===== src/rtl/axis_video_fifo.sv =====
// axis_video_fifo: FWFT AXI4-Stream video FIFO that drops overflowing input up to the next SOF.
// Define AXIS_VIDEO_FIFO_DROP_COUNT_EN to build the saturating dropped-beat counter.
module axis_video_fifo #(
   parameter int DATA_WIDTH = 1,
   parameter int ADDR_WIDTH = 4
) (
   input  logic                      aclk,
   input  logic                      aresetn,
   input  logic [DATA_WIDTH*8-1:0]   s_axis_video_tdata,
   input  logic                      s_axis_video_tlast,
   input  logic                      s_axis_video_tuser,
   input  logic                      s_axis_video_tvalid,
   output logic                      s_axis_video_tready,
   output logic [DATA_WIDTH*8-1:0]   m_axis_video_tdata,
   output logic                      m_axis_video_tlast,
   output logic                      m_axis_video_tuser,
   output logic                      m_axis_video_tvalid,
   input  logic                      m_axis_video_tready,
   output logic [ADDR_WIDTH:0]       fill_level,
   output logic                      overflow,
   output logic [15:0]               drop_count
);
   localparam int W = DATA_WIDTH * 8;
   localparam int DEPTH = 2 ** ADDR_WIDTH;
   typedef enum logic {PASS, DROP} state_t;
   state_t                state_q, state_d;
   logic [ADDR_WIDTH-1:0] wr_ptr_q, wr_ptr_d, rd_ptr_q, rd_ptr_d;
   logic [ADDR_WIDTH:0]   count_q, count_d;
   logic                  overflow_q, overflow_d;
   logic [W+1:0]          mem [DEPTH];
   logic                  full, empty, wr_en, rd_en, drop;
   always_comb begin
      full       = count_q == (ADDR_WIDTH+1)'(DEPTH);
      empty      = count_q == '0;
      rd_en      = !empty && m_axis_video_tready;
      // In DROP only an SOF beat may be written, and only if there is room
      wr_en      = s_axis_video_tvalid && !full && (state_q == PASS || s_axis_video_tuser);
      drop       = s_axis_video_tvalid && !wr_en;
      state_d    = drop ? DROP : (wr_en ? PASS : state_q);
      wr_ptr_d   = wr_en ? wr_ptr_q + 1'b1 : wr_ptr_q;
      rd_ptr_d   = rd_en ? rd_ptr_q + 1'b1 : rd_ptr_q;
      count_d    = count_q + (ADDR_WIDTH+1)'(wr_en) - (ADDR_WIDTH+1)'(rd_en);
      overflow_d = overflow_q || drop;
   end
   always_ff @(posedge aclk or negedge aresetn) begin
      if (!aresetn) begin
         state_q    <= PASS;
         wr_ptr_q   <= '0;
         rd_ptr_q   <= '0;
         count_q    <= '0;
         overflow_q <= 1'b0;
      end else begin
         state_q    <= state_d;
         wr_ptr_q   <= wr_ptr_d;
         rd_ptr_q   <= rd_ptr_d;
         count_q    <= count_d;
         overflow_q <= overflow_d;
      end
   end
   always_ff @(posedge aclk) begin
      if (wr_en) mem[wr_ptr_q] <= {s_axis_video_tuser, s_axis_video_tlast, s_axis_video_tdata};
   end
   // Gate the unreset memory so the outputs read as zero while empty
   assign {m_axis_video_tuser, m_axis_video_tlast, m_axis_video_tdata} = empty ? '0 : mem[rd_ptr_q];
   assign m_axis_video_tvalid = !empty;
   assign s_axis_video_tready = !full;
   assign fill_level          = count_q;
   assign overflow            = overflow_q;
`ifdef AXIS_VIDEO_FIFO_DROP_COUNT_EN
   logic [15:0] drop_cnt_q, drop_cnt_d;
   always_comb begin
      drop_cnt_d = (drop && drop_cnt_q != 16'hFFFF) ? drop_cnt_q + 16'd1 : drop_cnt_q;
   end
   always_ff @(posedge aclk or negedge aresetn) begin
      if (!aresetn) drop_cnt_q <= '0;
      else          drop_cnt_q <= drop_cnt_d;
   end
   assign drop_count = drop_cnt_q;
`else
   assign drop_count = 16'h0000;
`endif
endmodule


===== config.mk =====
export PLATFORM = ihp-sg13g2
export DESIGN_NAME = axis_video_fifo
export DESIGN_NICKNAME = d
export VERILOG_FILES = /design/src/rtl/axis_video_fifo.sv
export SDC_FILE = /design/constraint.sdc
export NUM_CORES = 1
export LEC_CHECK = 0
export ABC_AREA = 0
export CORE_UTILIZATION = 50
export DETAILED_ROUTE_END_ITERATION = 7
export DONT_BUFFER_PORTS = 1
export PLACE_DENSITY = 0.68
export SLEW_MARGIN = 20
export SYNTH_ARGS = -nofsm -noshare
export SYNTH_HDL_FRONTEND = slang
export SYNTH_SLANG_ARGS = --single-unit

===== constraint.sdc =====
create_clock -name aclk -period 1 [get_ports aclk]
set_input_delay 0.05 -clock aclk [delete_from_list [all_inputs] [get_ports aclk]]
set_output_delay 0.05 -clock aclk [all_outputs]
set_load 0.01 [all_outputs]

==> impl_metrics.csv, run 1 <==
group,metric,value,unit
global_routing,metal2_usage,20.7,%
global_routing,grt_max_degree,18,
placed_design,numPortBuffers,0,
global_routing,grt-busiest-layer,"Metal2",
drt,wl_metal3,12300,um
timing,max_freq,719,MHz
power_and_ir_drop,p_clk_share,22.6,%
power_and_ir_drop,switching_share,22.3,%
cells_and_area,n_antenna_cell,0,
drt,antenna_left,0,
status,status,"finished, violations left",
synth,synthMuxAreaShare,29.8,%
global_routing,first_global_vias,5777,
synth,synth_cell_types,36,
clock_network,path_clk_slew,0.03,ns
timing,hold_viol,0,
cells_and_area,multi_input_area,5960,um^2
placed_design,place_congestion,0.484,
power_and_ir_drop,ir_worst_vdd,0.0428,V
timing,slew_headroom,90.4,%
power_and_ir_drop,power.static_leakage,840,nW
drt,num_vias,5399,
synth,synthSimpleGateAreaFrac,4.66,%
global_routing,grt.total_usage,8.36,%
drt,drc,0,
global_routing,metal4_usage,0.219,%
drt,drt-vias-per-instance,5.88,
synth,avgSynthCellArea,25.5,um^2
die,core.rowCount,46,
worst_setup_path,critical_path.max_fanout,7,
clock_network,clock_path_buffers,3,
power_and_ir_drop,cellPowerDensity,1590,nW/um^2
synth,synth_comb_area_leader,"multiplexers",
power_and_ir_drop,power.internal,24.4,mW
clock_network,cts_sinks,175,
power_and_ir_drop,seqPwrFrac,48.2,%
timing,min_period_over_period,139,%
global_routing,antenna_found_initial,0,
timing,whs,0.00142,ns
clock_network,cts_root_buf,"buf_8",
synth,ys_warn_count,1,
placed_design,dp.final_hpwl,19600,um
global_routing,metal3_usage,13.3,%
synth,synth_area,15500,um^2
drt,wirelength,28200,um
drt,drt-pass1-iter-count,4,
timing,fin_crit,1.39,ns
timing,report.final.slew_viol_count,0,
synth,synth_compound_area_share,2.69,%
die,core,30500,um^2
synth,syn-instance-count,606,
timing,tightest_slew,0.241,ns
timing,final.setup_skew,0.0176,ns
die,dieArea,44500,um^2
synth,synth_xor_area_share,0.751,%
worst_setup_path,path_class,"reg -> out",
timing,fin_ws,-0.390,ns
cells_and_area,layout_common_cells,"169 x mux2_1, 169 x dfrbpq_1, 160 x tiehi",
worst_setup_path,start_kind,"flop",
timing,drv_fanout,1,
clock_network,insertion_delay,0.38,ns
synth,ys_seq_area_share,55.5,%
timing,setup_tns,-45.65,ns
die,die_y,211,um
cells_and_area,n_fill_cell,1362,
drt,wl_per_cell,30.7,um
die,start_util,50.7,%
cells_and_area,regArea,8580,um^2
clock_network,htreeDepth,5,
power_and_ir_drop,switching_power,7.01,mW
worst_setup_path,arrival,1.34,ns
min_path,hp-class,"in -> reg",
run,maxCapViolCount,0,
clock_network,cts_tree,"built",
worst_setup_path,endpoint_kind,"output port",
drt,metal2_length,15200,um
timing,setup_viol,183,
clock_network,numCtsBuffers,49,
global_routing,grt.overflow.total,0,
worst_setup_path,required,0.95,ns
global_routing,grt_pass1_wl,42100,um
cells_and_area,drive_gt1_share,17.9,%
cells_and_area,nets,919,
die,nWellTaps,0,
synth,ys_ff_latch,175,
timing,rsz0062_at_grt,"true",
die,io_pins,48,
drt,dr.first_iter.drc_count,284,
drt,route.metal4.wl,693,um
status,violations,"fanout limit, setup timing",
power_and_ir_drop,combinationalPowerShare,29.2,%
die,fp.dieW,211,um
cells_and_area,syn2layout_area_growth,27.7,%
[per-stage QoR]
stage               utilization [%]  area [um^2]  worst slack (ns)  cells  power, mW
finish                         64.8        19700            -0.390    918       31.4
global placement               55.9        17000            -0.244    795       23.3
global route                   64.8        19700            -0.470    918       32.7
CTS                            63.1        19200            -0.441    885       31.2
detailed placement             55.9        17000            -0.260    795       23.5
floorplan                         -        16800            -0.152    780       21.2
[per-layer routing]
| layer | share of wire (%) | up-vias |
|---|---|---|
| Metal5 | 0 | - |
| Metal4 | 2.5 | 0 |
| Metal3 | 44 | 113 |
| Metal2 | 54 | 2496 |
| Metal1 | - | 2790 |
[cells in the mapped netlist]
library cell  number  share of area, %
a21o_1             1             0.082
a21oi_1           15              0.88
a221oi_1           2              0.19
a22oi_1            1             0.070
and2_1             6              0.35
and3_1             1             0.082
and4_1             1             0.094
buf_1             50               2.3
buf_16             1              0.29
buf_2              4              0.23
buf_4             10              0.94
buf_8             15               2.3
dfrbpq_1         175                55
inv_1             12              0.42
mux2_1           169                20
mux2_2             1              0.13
mux4_1            40               9.9
nand2_1            5              0.23
nand2b_1          15              0.88
nand3_1           20               1.2
nand4_1            9              0.63
nor2_1             4              0.19
nor2b_1            4              0.23
nor3_1             3              0.18
nor4_1             1             0.070
nor4_2             1              0.14
o21ai_1           25               1.5
or2_1              1             0.059
or2_2              1             0.070
or3_1              1             0.082
or3_2              1             0.094
or4_1              1             0.094
tiehi              1             0.047
tielo              1             0.047
xnor2_1            7              0.66
xor2_1             1             0.094
[registers in the layout, indices dropped and copies added (netlist names)]
register / flops
state_q: 1
wr_ptr_q: 4
overflow: 1
fill_level: 5
mem: 160
rd_ptr_q: 4
[power by group through the flow]
stage          Sequential, mW  Combinational, mW  Clock (mW)
3_5_place_dp             15.2               8.31           0
6_report                 15.1               9.18        7.09
5_1_grt                  15.4               9.79        7.48
3_3_place_gp             15.1               8.20           0
2_1_floorplan            14.7               6.47           0
4_1_cts                  15.1               8.92        7.14
[area by class of cell]
cell class / instances / area share [%]
Multi-Input combinational cell: 337 / 30.2
Timing Repair Buffer: 154 / 11.5
Inverter: 12 / 0.358
Clock inverter: 15 / 0.413
Clock buffer: 49 / 7.62
Sequential cell: 175 / 43.5
Tie cell: 176 / 6.47
[worst max-delay path, stage by stage (launching register included)]
cell	delay (ns)
dfrbpq_2	0.20
buf_8	0.10
buf_16	0.08
mux4_1	0.23
mux2_1	0.13
o21ai_1	0.15
a21oi_2	0.08
[final timing paths]
kind,start,endpoint,slack [ns],cells past startpoint
max in group asynchronous,aresetn,state_q,0.55,2
min,s_axis_video_tuser,fill_level[0],0.001,4
max reg2reg,fill_level[3],mem[11][7],-0.32,8
min reg2reg,rd_ptr_q[3],rd_ptr_q[3],0.30,1
min in group asynchronous,aresetn,fill_level[3],0.40,2
max,rd_ptr_q[0],m_axis_video_tlast,-0.39,6
[logic make-up (layout without fill, tap and decap cells)]
logic type,Yosys count,count (layout)
simple gates,75,75
flops,175,175
xor+xnor,8,8
buf+inv,92,230
other cells,2,176
compound gates,44,44
mux,210,210
[repair_timing]
action / CTS / global route
hold endpoints to repair: 186 / 0
hold buffers: 13 / 0
setup buffers: 14 / 11
endpoints found under the setup margin: 180 / 185
pin swaps: 13 / 11
gates resized for setup: 43 / 35
Note: power is estimated with default switching activity, not from simulation.
==> run 2: changes to the inputs <==
--- a/constraint.sdc
+++ b/constraint.sdc
@@ -3,2 +3,2 @@
 set_output_delay 0.05 -clock aclk [all_outputs]
-set_load 0.01 [all_outputs]
+set_load 0.05 [all_outputs]
==> run 2 against run 1 <==
Against the previous run:
- the run still ends with fanout limit, setup timing unresolved
- first-iteration DRC count shrank 9.9%
- register-to-register slack gained 0.02 ns
- fmax shrank 8.5%
- sequential power is essentially flat
- critical path depth is the same
- largest cell class unchanged
- highest routed layer unchanged
==> impl_metrics.csv, run 2 (synthesis results as in run 1) <==
group,metric,value,unit
clock_network,htreeDepth,5,
timing,min_period_over_period,152,%
die,io_pins,48,
cells_and_area,n_antenna_cell,0,
die,core,30500,um^2
timing,slew_headroom,89.9,%
worst_setup_path,arrival,1.47,ns
timing,final.setup_skew,0.00830,ns
global_routing,antenna_found_initial,0,
timing,report.final.slew_viol_count,0,
cells_and_area,top_register,"mem",
timing,setup_viol,183,
drt,drc,0,
timing,max_freq,658,MHz
cells_and_area,multi_input_area,5960,um^2
placed_design,dp_cells,808,
cells_and_area,fin_area,20400,um^2
timing,rsz0062_at_grt,"true",
clock_network,cts_root_buf,"buf_8",
clock_network,insertion_delay,0.37,ns
power_and_ir_drop,cellPowerDensity,1630,nW/um^2
placed_design,place_congestion,0.501,
drt,wl_per_cell,29.9,um
worst_setup_path,path_class,"reg -> out",
die,start_util,50.7,%
worst_setup_path,required,0.95,ns
clock_network,cts_tree,"built",
die,die_y,211,um
min_path,hp-class,"in -> reg",
die,core.rowCount,46,
min_path,min_to,"wr_ptr_q[0]",
min_path,holdPathStages,6,
placed_design,dp.final_hpwl,18900,um
die,nWellTaps,0,
cells_and_area,n_fill_cell,1274,
drt,dr.first_iter.drc_count,256,
cells_and_area,final_core_util,66.9,%
cells_and_area,layout_common_cells,"169 x mux2_1, 169 x dfrbpq_1, 160 x tiehi",
cells_and_area,largest_register_ffs,160,
worst_setup_path,regToRegStartpoint,"fill_level[1]",
drt,wirelength,27800,um
power_and_ir_drop,power.static_leakage,829,nW
worst_setup_path,timing.rr.end,"mem[6][2]",
cells_and_area,syn2layout_area_growth,31.8,%
worst_setup_path,endpoint_kind,"output port",
cells_and_area,drive_gt1_share,19.6,%
power_and_ir_drop,ir_worst_vdd,0.0182,V
worst_setup_path,critPathLaunch,"rd_ptr_q[0]",
die,fp.dieW,211,um
worst_setup_path,start_kind,"flop",
cells_and_area,final_cells,929,
drt,drt-pass1-iter-count,4,
timing,fin_ws,-0.519,ns
worst_setup_path,ff2ff_setup_slack,-0.30,ns
global_routing,grt_pass1_wl,41900,um
cells_and_area,nets,930,
drt,num_vias,5410,
global_routing,grt_max_degree,18,
timing,tightest_slew,0.253,ns
global_routing,grt.total_usage,8.23,%
global_routing,grt.overflow.total,0,
clock_network,clock_path_buffers,3,
timing,hold_viol,0,
status,violations,"fanout limit, setup timing",
clock_network,path_clk_slew,0.03,ns
timing,fin_crit,1.52,ns
status,status,"finished, violations left",
placed_design,numPortBuffers,0,
min_path,min_from,"s_axis_video_tuser",
timing,drv_fanout,1,
placed_design,dpl_cell_area,17400,um^2
clock_network,cts_sinks,175,
run,maxCapViolCount,0,
clock_network,numCtsBuffers,49,
drt,antenna_left,0,
worst_setup_path,critical_path.max_fanout,8,
cells_and_area,regArea,8580,um^2
die,dieArea,44500,um^2
drt,drt-vias-per-instance,5.82,
worst_setup_path,r2r.worst_path.cells,9,
global_routing,first_global_vias,5748,
[run 2: cell types whose count changed in the layout (fill, tap and decap cells not counted), sizes merged]
cell,before,now
buf,190,199
dlygate4sd3,13,15
[run 2: layout make-up]
type / count / area share, %
sequential: 175 / 42.1
multi-input combinational: 337 / 29.3
timing repair buffer: 165 / 14.2
clock buffer: 49 / 7.38
tie: 176 / 6.27
clock inverter: 15 / 0.401
inverter: 12 / 0.329
[run 2: worst max-delay path: stages, from the launching register on]
cell and delay [ns]:
dfrbpq_2 0.21, buf_8 0.12, mux4_1 0.25, mux2_1 0.16, o21ai_1 0.16, a21oi_2 0.08, buf_8 0.11
[run 2: through the flow]
| stage | hold WS (ns) | setup TNS [ns] | power (mW) | setup slack, ns |
|---|---|---|---|---|
| after global routing | 0.171 | -58.50 | 34.4 | -0.596 |
| after CTS | 0.0126 | -32.91 | 32.9 | -0.516 |
| final | 0.150 | -43.91 | 33.2 | -0.519 |
| after detailed placement | 0.160 | -30.86 | 25.4 | -0.260 |
| after floorplan | 0.147 | -35.35 | 22.3 | -0.250 |
| after global placement | 0.160 | -29.11 | 25.1 | -0.238 |
[run 2: metal layers]
metal / track usage, % / vias up / routed length (um)
Metal5: 0 / - / 0
Metal4: 0.110 / 0 / 730
Metal1: - / 2820 / -
Metal2: 21.1 / 2492 / 15400
Metal3: 12.6 / 98 / 11600
[run 2: power breakdown]
part           switching (mW)  internal [mW]
Combinational            4.49           6.49
Sequential               1.21           13.9
Clock                    2.28           4.79
Total                    7.98           25.2
[run 2: what timing repair did]
action                                 in CTS  in global routing
gates cloned                                0                  0
setup buffers                              17                  6
setup endpoints to repair                 182                187
gates resized for setup                    52                 50
hold buffers                               13                  2
endpoints found under the hold margin     186                  1
pin swaps                                  12                 13
[run 2: worst max path at each step]
stage,slack [ns],end,depth (start not counted)
2_1_floorplan,-0.25,mem[9][5],8
3_3_place_gp,-0.24,mem[6][6],7
3_5_place_dp,-0.26,mem[6][4],7
4_1_cts,-0.52,m_axis_video_tuser,6
5_1_grt,-0.60,m_axis_video_tuser,6
6_report,-0.52,m_axis_video_tlast,6
==> run 3: changes to the inputs <==
PLACE_DENSITY = 0.73   (was 0.68)
==> run 3 against run 2 <==
Against the previous run:
- the flow still finishes with violations (fanout limit, setup timing)
- register-to-register slack lost 0.06 ns
- worst setup slack gained 0.011 ns
- routed wire length grew 1.7%
- sequential power is essentially flat
- via count grew 1.2%
- fmax grew 0.73%
- final cell count shrank 0.43%
- clock skew shrank 0.0016 ns
- die area is the same
- global-route usage grew 0.14 points
- hold slack gained 0.026 ns
==> impl_metrics.csv, run 3 (synthesis results as in run 1) <==
group,metric,value,unit
drt,wirelength,28300,um
drt,antenna_left,0,
cells_and_area,syn2layout_area_growth,30.5,%
status,violations,"fanout limit, setup timing",
global_routing,grt_pass1_wl,42200,um
cells_and_area,n_fill_cell,1291,
power_and_ir_drop,total_power,33.4,mW
power_and_ir_drop,power.internal,25.3,mW
timing,drv_fanout,1,
timing,tightest_slew,0.253,ns
die,die_y,211,um
cells_and_area,multi_input_area,5970,um^2
clock_network,clock_path_buffers,3,
timing,rsz0062_at_grt,"true",
die,start_util,50.7,%
placed_design,dpl_cell_area,17400,um^2
timing,final.setup_skew,0.00668,ns
timing,slew_headroom,89.9,%
placed_design,dp.final_hpwl,19300,um
status,status,"finished, violations left",
power_and_ir_drop,power.static_leakage,835,nW
worst_setup_path,required,0.95,ns
timing,max_freq,663,MHz
worst_setup_path,endpoint_kind,"output port",
die,core,30500,um^2
placed_design,dp_cells,807,
power_and_ir_drop,p_clk_share,21.1,%
die,core.rowCount,46,
worst_setup_path,start_kind,"flop",
timing,hold_viol,0,
die,io_pins,48,
global_routing,grt_max_degree,18,
clock_network,cts_sinks,175,
drt,drt-pass1-iter-count,5,
cells_and_area,largest_register_ffs,160,
placed_design,place_congestion,0.499,
die,dieArea,44500,um^2
cells_and_area,layout_common_cells,"169 x mux2_1, 169 x dfrbpq_1, 160 x tiehi",
drt,wl_per_cell,30.6,um
global_routing,grt.overflow.total,0,
die,fp.dieW,211,um
cells_and_area,final_cells,925,
power_and_ir_drop,ir_worst_vdd,0.0173,V
timing,whs,0.177,ns
die,nWellTaps,0,
timing,report.final.slew_viol_count,0,
timing,fin_ws,-0.508,ns
min_path,hp-class,"in -> reg",
cells_and_area,regArea,8580,um^2
power_and_ir_drop,cellPowerDensity,1660,nW/um^2
clock_network,cts_root_buf,"buf_8",
worst_setup_path,arrival,1.46,ns
power_and_ir_drop,seqPwrFrac,45.3,%
power_and_ir_drop,switching_share,24.3,%
clock_network,insertion_delay,0.37,ns
worst_setup_path,path_class,"reg -> out",
timing,setup_viol,183,
clock_network,numCtsBuffers,49,
run,maxCapViolCount,0,
drt,dr.first_iter.drc_count,242,
global_routing,first_global_vias,5694,
power_and_ir_drop,combinationalPowerShare,33.5,%
cells_and_area,top_register,"mem",
drt,num_vias,5476,
clock_network,cts_tree,"built",
placed_design,numPortBuffers,0,
drt,drc,0,
global_routing,antenna_found_initial,0,
clock_network,htreeDepth,5,
power_and_ir_drop,switching_power,8.10,mW
global_routing,grt.total_usage,8.37,%
clock_network,path_clk_slew,0.03,ns
cells_and_area,fin_area,20200,um^2
worst_setup_path,critical_path.max_fanout,6,
cells_and_area,drive_gt1_share,19.1,%
cells_and_area,nets,926,
drt,drt-vias-per-instance,5.92,
timing,fin_crit,1.51,ns
timing,setup_tns,-52.85,ns
timing,min_period_over_period,151,%
cells_and_area,n_antenna_cell,0,
-- run 3: cell types whose count changed in the layout (fill, tap and decap cells not counted), moves of 3 or more --
| cell | delta |
|---|---|
| buf_1 | +3 |
| buf_8 | -9 |
| buf_16 | -3 |
| buf_2 | -7 |
| buf_4 | +13 |
-- run 3: layout make-up --
type / count / area share, %
Multi-Input combinational cell: 337 / 29.6
Tie cell: 176 / 6.33
Timing Repair Buffer: 161 / 13.3
Clock buffer: 49 / 7.46
Inverter: 12 / 0.351
Sequential cell: 175 / 42.6
Clock inverter: 15 / 0.405
-- run 3: path summary, 6_finish.rpt --
kind / start / end / slack, ns / depth (start not counted)
setup / recovery: rd_ptr_q[0] / m_axis_video_tdata[2] / -0.51 / 7
hold / removal: s_axis_video_tuser / fill_level[2] / 0.18 / 6
setup reg to reg: fill_level[0] / mem[3][4] / -0.36 / 9
hold reg to reg: rd_ptr_q[3] / rd_ptr_q[3] / 0.28 / 1
max in group asynchronous: aresetn / fill_level[4] / 0.51 / 2
min in group asynchronous: aresetn / rd_ptr_q[2] / 0.42 / 2
-- run 3: power by group through the flow --
stage / sequential [mW] / combinational (mW) / clock [mW]
floorplan: 14.8 / 7.48 / 0
global placement: 15.1 / 10.2 / 0
detailed placement: 15.2 / 10.4 / 0
CTS: 15.1 / 11.0 / 7.10
global route: 15.4 / 11.8 / 7.40
finish: 15.1 / 11.2 / 7.06
-- run 3: worst max-delay path, stage by stage (launching register included) --
cell	delay, ns
dfrbpq_2	0.22
buf_4	0.14
buf_16	0.09
mux4_1	0.21
nand2b_1	0.10
o21ai_1	0.08
a21oi_2	0.12
buf_8	0.11
-- run 3: timing repair --
| item | CTS | global route |
|---|---|---|
| gates cloned | 0 | 0 |
| gates resized for setup | 54 | 33 |
| hold endpoints to repair | 186 | 0 |
| setup endpoints to repair | 187 | 188 |
| setup buffers | 19 | 9 |
| hold buffers | 14 | 0 |
| pin swaps | 9 | 7 |
-- run 3: through the flow --
stage	worst slack [ns]	util, %
after floorplan	-0.250	-
after global placement	-0.232	57.2
after detailed placement	-0.290	57.2
after CTS	-0.541	65.0
after global routing	-0.614	66.2
final	-0.508	66.2
-- run 3: layer usage --
| metal | track usage, % | routed length, um | part of all wire [%] | vias to the layer above |
|---|---|---|---|---|
| Metal1 | - | - | - | 2823 |
| Metal2 | 21.4 | 15700 | 56 | 2546 |
| Metal3 | 12.9 | 12000 | 42 | 101 |
| Metal4 | 0.0597 | 595 | 2.1 | 6 |
| Metal5 | 0 | 12 | 0.042 | - |
